--- config.mk ---
export PLATFORM = asap7
export DESIGN_NAME = instruction_fetch
export DESIGN_NICKNAME = d
export VERILOG_FILES = /design/src/rtl/instruction_fetch.sv
export SDC_FILE = /design/constraint.sdc
export NUM_CORES = 1
export LEC_CHECK = 0
export BUFFER_PORTS_ARGS = -buffer_cell BUFx2_ASAP7_75t_R
export CAP_MARGIN = 40
export CORE_MARGIN = 1.2
export CORE_UTILIZATION = 35
export CORNER = BC
export CTS_BUF_LIST = BUFx16f_ASAP7_75t_R
export DETAILED_ROUTE_END_ITERATION = 10
export PLACE_DENSITY = 0.65
export SLEW_MARGIN = 20
export SYNTH_ARGS = -nofsm -noshare
export SYNTH_HDL_FRONTEND = slang
export SYNTH_SLANG_ARGS = --single-unit
--- constraint.sdc ---
# times in ps, capacitances in fF
create_clock -name clk -period 300 [get_ports clk]
set_input_delay 75 -clock clk [delete_from_list [all_inputs] [get_ports clk]]
set_output_delay 75 -clock clk [all_outputs]
set_load 2 [all_outputs]
--- src/rtl/instruction_fetch.sv ---
// -----------------------------------------------------------------------------
// instruction_fetch
//   Upstream producer for instruction_decoder. Holds the PC, issues one read
//   strobe per instruction to instruction memory, presents the returned word on
//   data_out with DOR, and advances the PC by 4 once the consumer acks. A long
//   ack is counted once: after an accepted handshake the block waits for ack to
//   fall before fetching again.
//
// Optional feature (macro IFETCH_REDIRECT_EN): adds redirect_valid/redirect_pc
//   so the PC can be reloaded from any state. Without it the PC is sequential.
//
// Parameters
//   ADDR_WIDTH  word-address width of instruction memory
//   RESET_PC    PC loaded on reset (4-byte aligned)
//
// Ports
//   clk, reset        clock (posedge) / synchronous active-high reset
//   enable            fetch permitted, sampled only in IDLE
//   imem_rd           one-cycle read strobe
//   imem_addr         word address = pc[ADDR_WIDTH+1:2]
//   imem_data         read data, valid with imem_valid
//   imem_valid        one response per strobe, in order
//   DOR               data_out holds a valid instruction
//   ack_from_next     consumer ack (level)
//   data_out          instruction word, stable while DOR=1
//   pc_out            byte address of the word presented / being fetched
//   redirect_valid    (IFETCH_REDIRECT_EN) load PC from redirect_pc
//   redirect_pc       (IFETCH_REDIRECT_EN) new PC
// -----------------------------------------------------------------------------
module instruction_fetch #(
  parameter int          ADDR_WIDTH = 10,
  parameter logic [31:0] RESET_PC   = 32'h0000_0000
) (
  input  logic                  clk,
  input  logic                  reset,
  input  logic                  enable,
  output logic                  imem_rd,
  output logic [ADDR_WIDTH-1:0] imem_addr,
  input  logic [31:0]           imem_data,
  input  logic                  imem_valid,
  output logic                  DOR,
  input  logic                  ack_from_next,
  output logic [31:0]           data_out,
  output logic [31:0]           pc_out
`ifdef IFETCH_REDIRECT_EN
  ,
  input  logic                  redirect_valid,
  input  logic [31:0]           redirect_pc
`endif
);

  typedef enum logic [2:0] {
    IDLE     = 3'd0,
    REQ      = 3'd1,
    WAIT_MEM = 3'd2,
    PRESENT  = 3'd3,
    ACK_LOW  = 3'd4
  } state_t;

  state_t      state_q, state_d;
  logic [31:0] pc_q, pc_d;
  logic [31:0] data_q, data_d;
  logic        dor_q, dor_d;

  // Number of responses still owed by memory for strobes abandoned by a
  // redirect. Memory answers in order, so the next that many responses are
  // dropped. Stays zero when redirect is compiled out.
  logic [2:0]  drop_q, drop_d;
  logic        drop_inc, drop_dec;
  logic        rsp_take;

  logic        redir_v;
  logic [31:0] redir_pc;

`ifdef IFETCH_REDIRECT_EN
  assign redir_v  = redirect_valid;
  assign redir_pc = redirect_pc;
`else
  assign redir_v  = 1'b0;
  assign redir_pc = RESET_PC;
`endif

  assign imem_rd   = (state_q == REQ);
  assign imem_addr = pc_q[ADDR_WIDTH+1:2];
  assign DOR       = dor_q;
  assign data_out  = data_q;
  assign pc_out    = pc_q;

  // A response is ours only if nothing stale is ahead of it and the fetch
  // is not being redirected away in the same cycle.
  assign rsp_take = (state_q == WAIT_MEM) && imem_valid && (drop_q == 3'd0) && !redir_v;

  // A redirect in REQ abandons the strobe issued this cycle; in WAIT_MEM it
  // abandons the pending one unless that response is arriving right now
  // (then it is simply not taken).
  assign drop_inc = redir_v && ((state_q == REQ) ||
                    ((state_q == WAIT_MEM) && !(imem_valid && (drop_q == 3'd0))));
  assign drop_dec = imem_valid && (drop_q != 3'd0);

  always_comb begin
    state_d = state_q;
    pc_d    = pc_q;
    data_d  = data_q;
    dor_d   = dor_q;
    drop_d  = drop_q + 3'(drop_inc) - 3'(drop_dec);

    unique case (state_q)
      IDLE:     if (enable) state_d = REQ;
      REQ:      state_d = WAIT_MEM;
      WAIT_MEM: if (rsp_take) begin
                  data_d  = imem_data;
                  dor_d   = 1'b1;
                  state_d = PRESENT;
                end
      PRESENT:  if (ack_from_next) begin
                  dor_d   = 1'b0;
                  pc_d    = pc_q + 32'd4;
                  state_d = ACK_LOW;
                end
      ACK_LOW:  if (!ack_from_next) state_d = IDLE;
      default:  state_d = IDLE;
    endcase

    // Redirect overrides the sequential PC update; in REQ/WAIT_MEM and an
    // unacked PRESENT it also restarts the fetch at the new PC.
    if (redir_v) begin
      pc_d = redir_pc;
      unique case (state_q)
        REQ, WAIT_MEM: state_d = REQ;
        PRESENT: if (!ack_from_next) begin
                   dor_d   = 1'b0;
                   state_d = REQ;
                 end
        default: ;
      endcase
    end
  end

  always_ff @(posedge clk) begin
    if (reset) begin
      state_q <= IDLE;
      pc_q    <= RESET_PC;
      data_q  <= 32'h0;
      dor_q   <= 1'b0;
      drop_q  <= 3'd0;
    end else begin
      state_q <= state_d;
      pc_q    <= pc_d;
      data_q  <= data_d;
      dor_q   <= dor_d;
      drop_q  <= drop_d;
    end
  end

endmodule

==> flow_summary.ini <==
[yosys]
synth-seq-cells = 69
synthTopCellsByArea = DFFHQNx1 43%, OA211x2 8.0%, INVx1 6.5%, AO21x1 6.4%, BUFx2 5.1%
synthCells = 377
syn-cell-area_sq_um = 46.7
synth_top_cell_by_area = DFFHQNx1
async_reset_ff_share_pct = 0
avgSynthCellArea_sq_um = 0.124
ys_types = 22
synth_top_area_share_pct = 43.1
yosysSeqAreaShare_pct = 43.1
synthFlopType = DFFHQNx1
yosys_warnings = 1

[timing]
hold_violations = 0
max_slew_margin_pct = 49.7
fmax_mhz = 4070
tightest_slew_ps = 161
tns_ps = 0
report.final.slew_viol_count = 0
timing.final.crit_share_pct = 82.0
whs_ps = 45.7
fin_crit_ps = 246
rsz0062_at_grt = no
finClkSkew_ps = 3.36
setup_viol = 0
fin_ws_ps = 54.1

[placement]
dp.cells = 544
place_ws_ps = 49.7
gp_congestion = 0.521
portBuffers = 110
dpl.hpwl_um = 762
dpl_cell_area_sq_um = 55.3

[routing]
wl_um = 1030
dr_total_vias = 3605
detail-route-antenna-nets = 0
wl_per_cell_um = 1.85
vias_per_cell = 6.44
firstDrtPassIters = 3
first_iter_violations = 65
drc = 0

[cells_and_area]
multi_input_area_sq_um = 21.0
insertedDiodeCount = 0
fillers = 676
area_growth_syn_to_layout_pct = 25.4
final_common_cell = BUFx2
finalNonFillerCells = 560
layout-drive-gt1-share_pct = 42.9
final_cell_mix = 110 x BUFx2, 70 x INVx1, 69 x DFFHQNx1, 34 x AO21x1, 32 x OA211x2
fin_util_pct = 44.9
regArea_sq_um = 20.1
fin_area_sq_um = 58.6
num-nets-final = 508

[global_routing]
grt_pass1_wl_um = 1600
grt_max_degree = 37
grt_pass1_vias = 3318
overflow = 0
track_usage_pct = 6.42

[pwr]
p_leak_nw = 38.6
power_uw = 901
cellPowerDensity_mw_per_mm2 = 15400
ir_worst_vdd_v = 0.00416

[floorplanning]
num_rows = 42
ios = 113
start_util_pct = 35.8
chipWidth_um = 14.0
core_region_area_sq_um = 130
dieArea_sq_um = 195
die_h_um = 14.0

[critical_path]
start_kind = flip-flop
critPathSlowestCell = OR5x1
rr_worst_depth = 5
crit_path_max_fanout = 7
rr_startpoint = pc_out[4]
critical_path.cell_chain = OR5x1 -> OR4x1 -> OR5x1 -> OAI21x1 -> AND3x2
max_stage_delay_ps = 57
cp-end-kind = flip-flop
crit_top_cell = OR5x1
arrival_ps = 273
criticalPathCategory = reg -> reg
critPathLaunch = pc_out[4]
critPathRequiredTime_ps = 327

[clock_tree]
cts_setup_buffers = 0
insertion_delay_ps = 37
numCtsBuffers = 9
clk_pin_slew_ps = 8
h-tree-depth = 3
clockRootBuffer = BUFx16f
cts_resized = 0
cts_tree = built
cts_sinks = 69
hold_buffers = 0
clock_path_buffers = 2

[min_path]
hp-class = reg -> reg
holdPathStages = 3
hp-start = pc_out[31]

[flow_run]
max-cap-violations = 0

[outcome]
status = finished, final reports clean
-- final cells by class --
| type | count | share of cell area (%) |
|---|---|---|
| tap | 84 | 4.18 |
| clock inverter | 7 | 0.722 |
| timing repair buffer | 116 | 14.6 |
| tie | 2 | 0.149 |
| clock buffer | 9 | 4.93 |
| multi-input combinational | 204 | 35.9 |
| sequential | 69 | 34.4 |
| inverter | 69 | 5.15 |
-- sequential cells by signal, indices dropped and copies added, names as in the netlist --
register  flops
DOR           1
data_out     32
drop_q        3
pc_out       30
state_q       3
-- kinds of logic (layout without fill, tap and decap cells) --
logic type | after synthesis | in the layout | share of synthesized area [%]
AO/OA/AOI/OAI | 86 | 86 | 19.3
XOR/XNOR | 15 | 15 | 5.18
buffers and inverters | 103 | 201 | 11.8
flip-flops | 69 | 69 | 43.1
other | 1 | 2 | 0.0936
AND/OR/NAND/NOR | 103 | 103 | 20.6
-- cell usage after synthesis, types with 3 or more instances --
cell type	n
XNOR2x2	14
AND3x2	3
INVx1	69
AND2x2	17
BUFx2	33
OAI21x1	12
AND3x1	17
NOR2x1	3
OR4x1	14
OR3x1	25
DFFHQNx1	69
OA211x2	32
AOI21x1	5
OR5x1	12
AO21x1	34
NAND2x1	7
OA21x2	3
OR2x2	4
-- metal layers --
layer | part of all wire [%] | routed length, um | global-route usage [%]
M7 | 0 | 0 | 0
M6 | 0 | 0 | 0
M5 | 5.4 | 56 | 2.68
M4 | 10 | 103 | 3.44
M3 | 44 | 451 | 11.2
M2 | 41 | 422 | 14.5
-- path summary, 6_finish.rpt --
path	end	slack (ps)
min	pc_out[31]	46
min reg2reg	pc_out[31]	46
max	pc_out[29]	54
max reg2reg	pc_out[29]	54
-- worst max-delay path, delay by kind of cell, from the launching register on --
| family | cells | cell delay (ps) |
|---|---|---|
| simple gates | 4 | 166 |
| flops | 1 | 51 |
| compound gates | 1 | 16 |
-- report_power, final --
group          switching (mW)  leakage, nW  internal (mW)
Sequential            0.00535         11.4          0.369
Clock                   0.159         3.18          0.279
Combinational          0.0435         24.1         0.0455
Note: power is estimated with default switching activity, not from simulation.
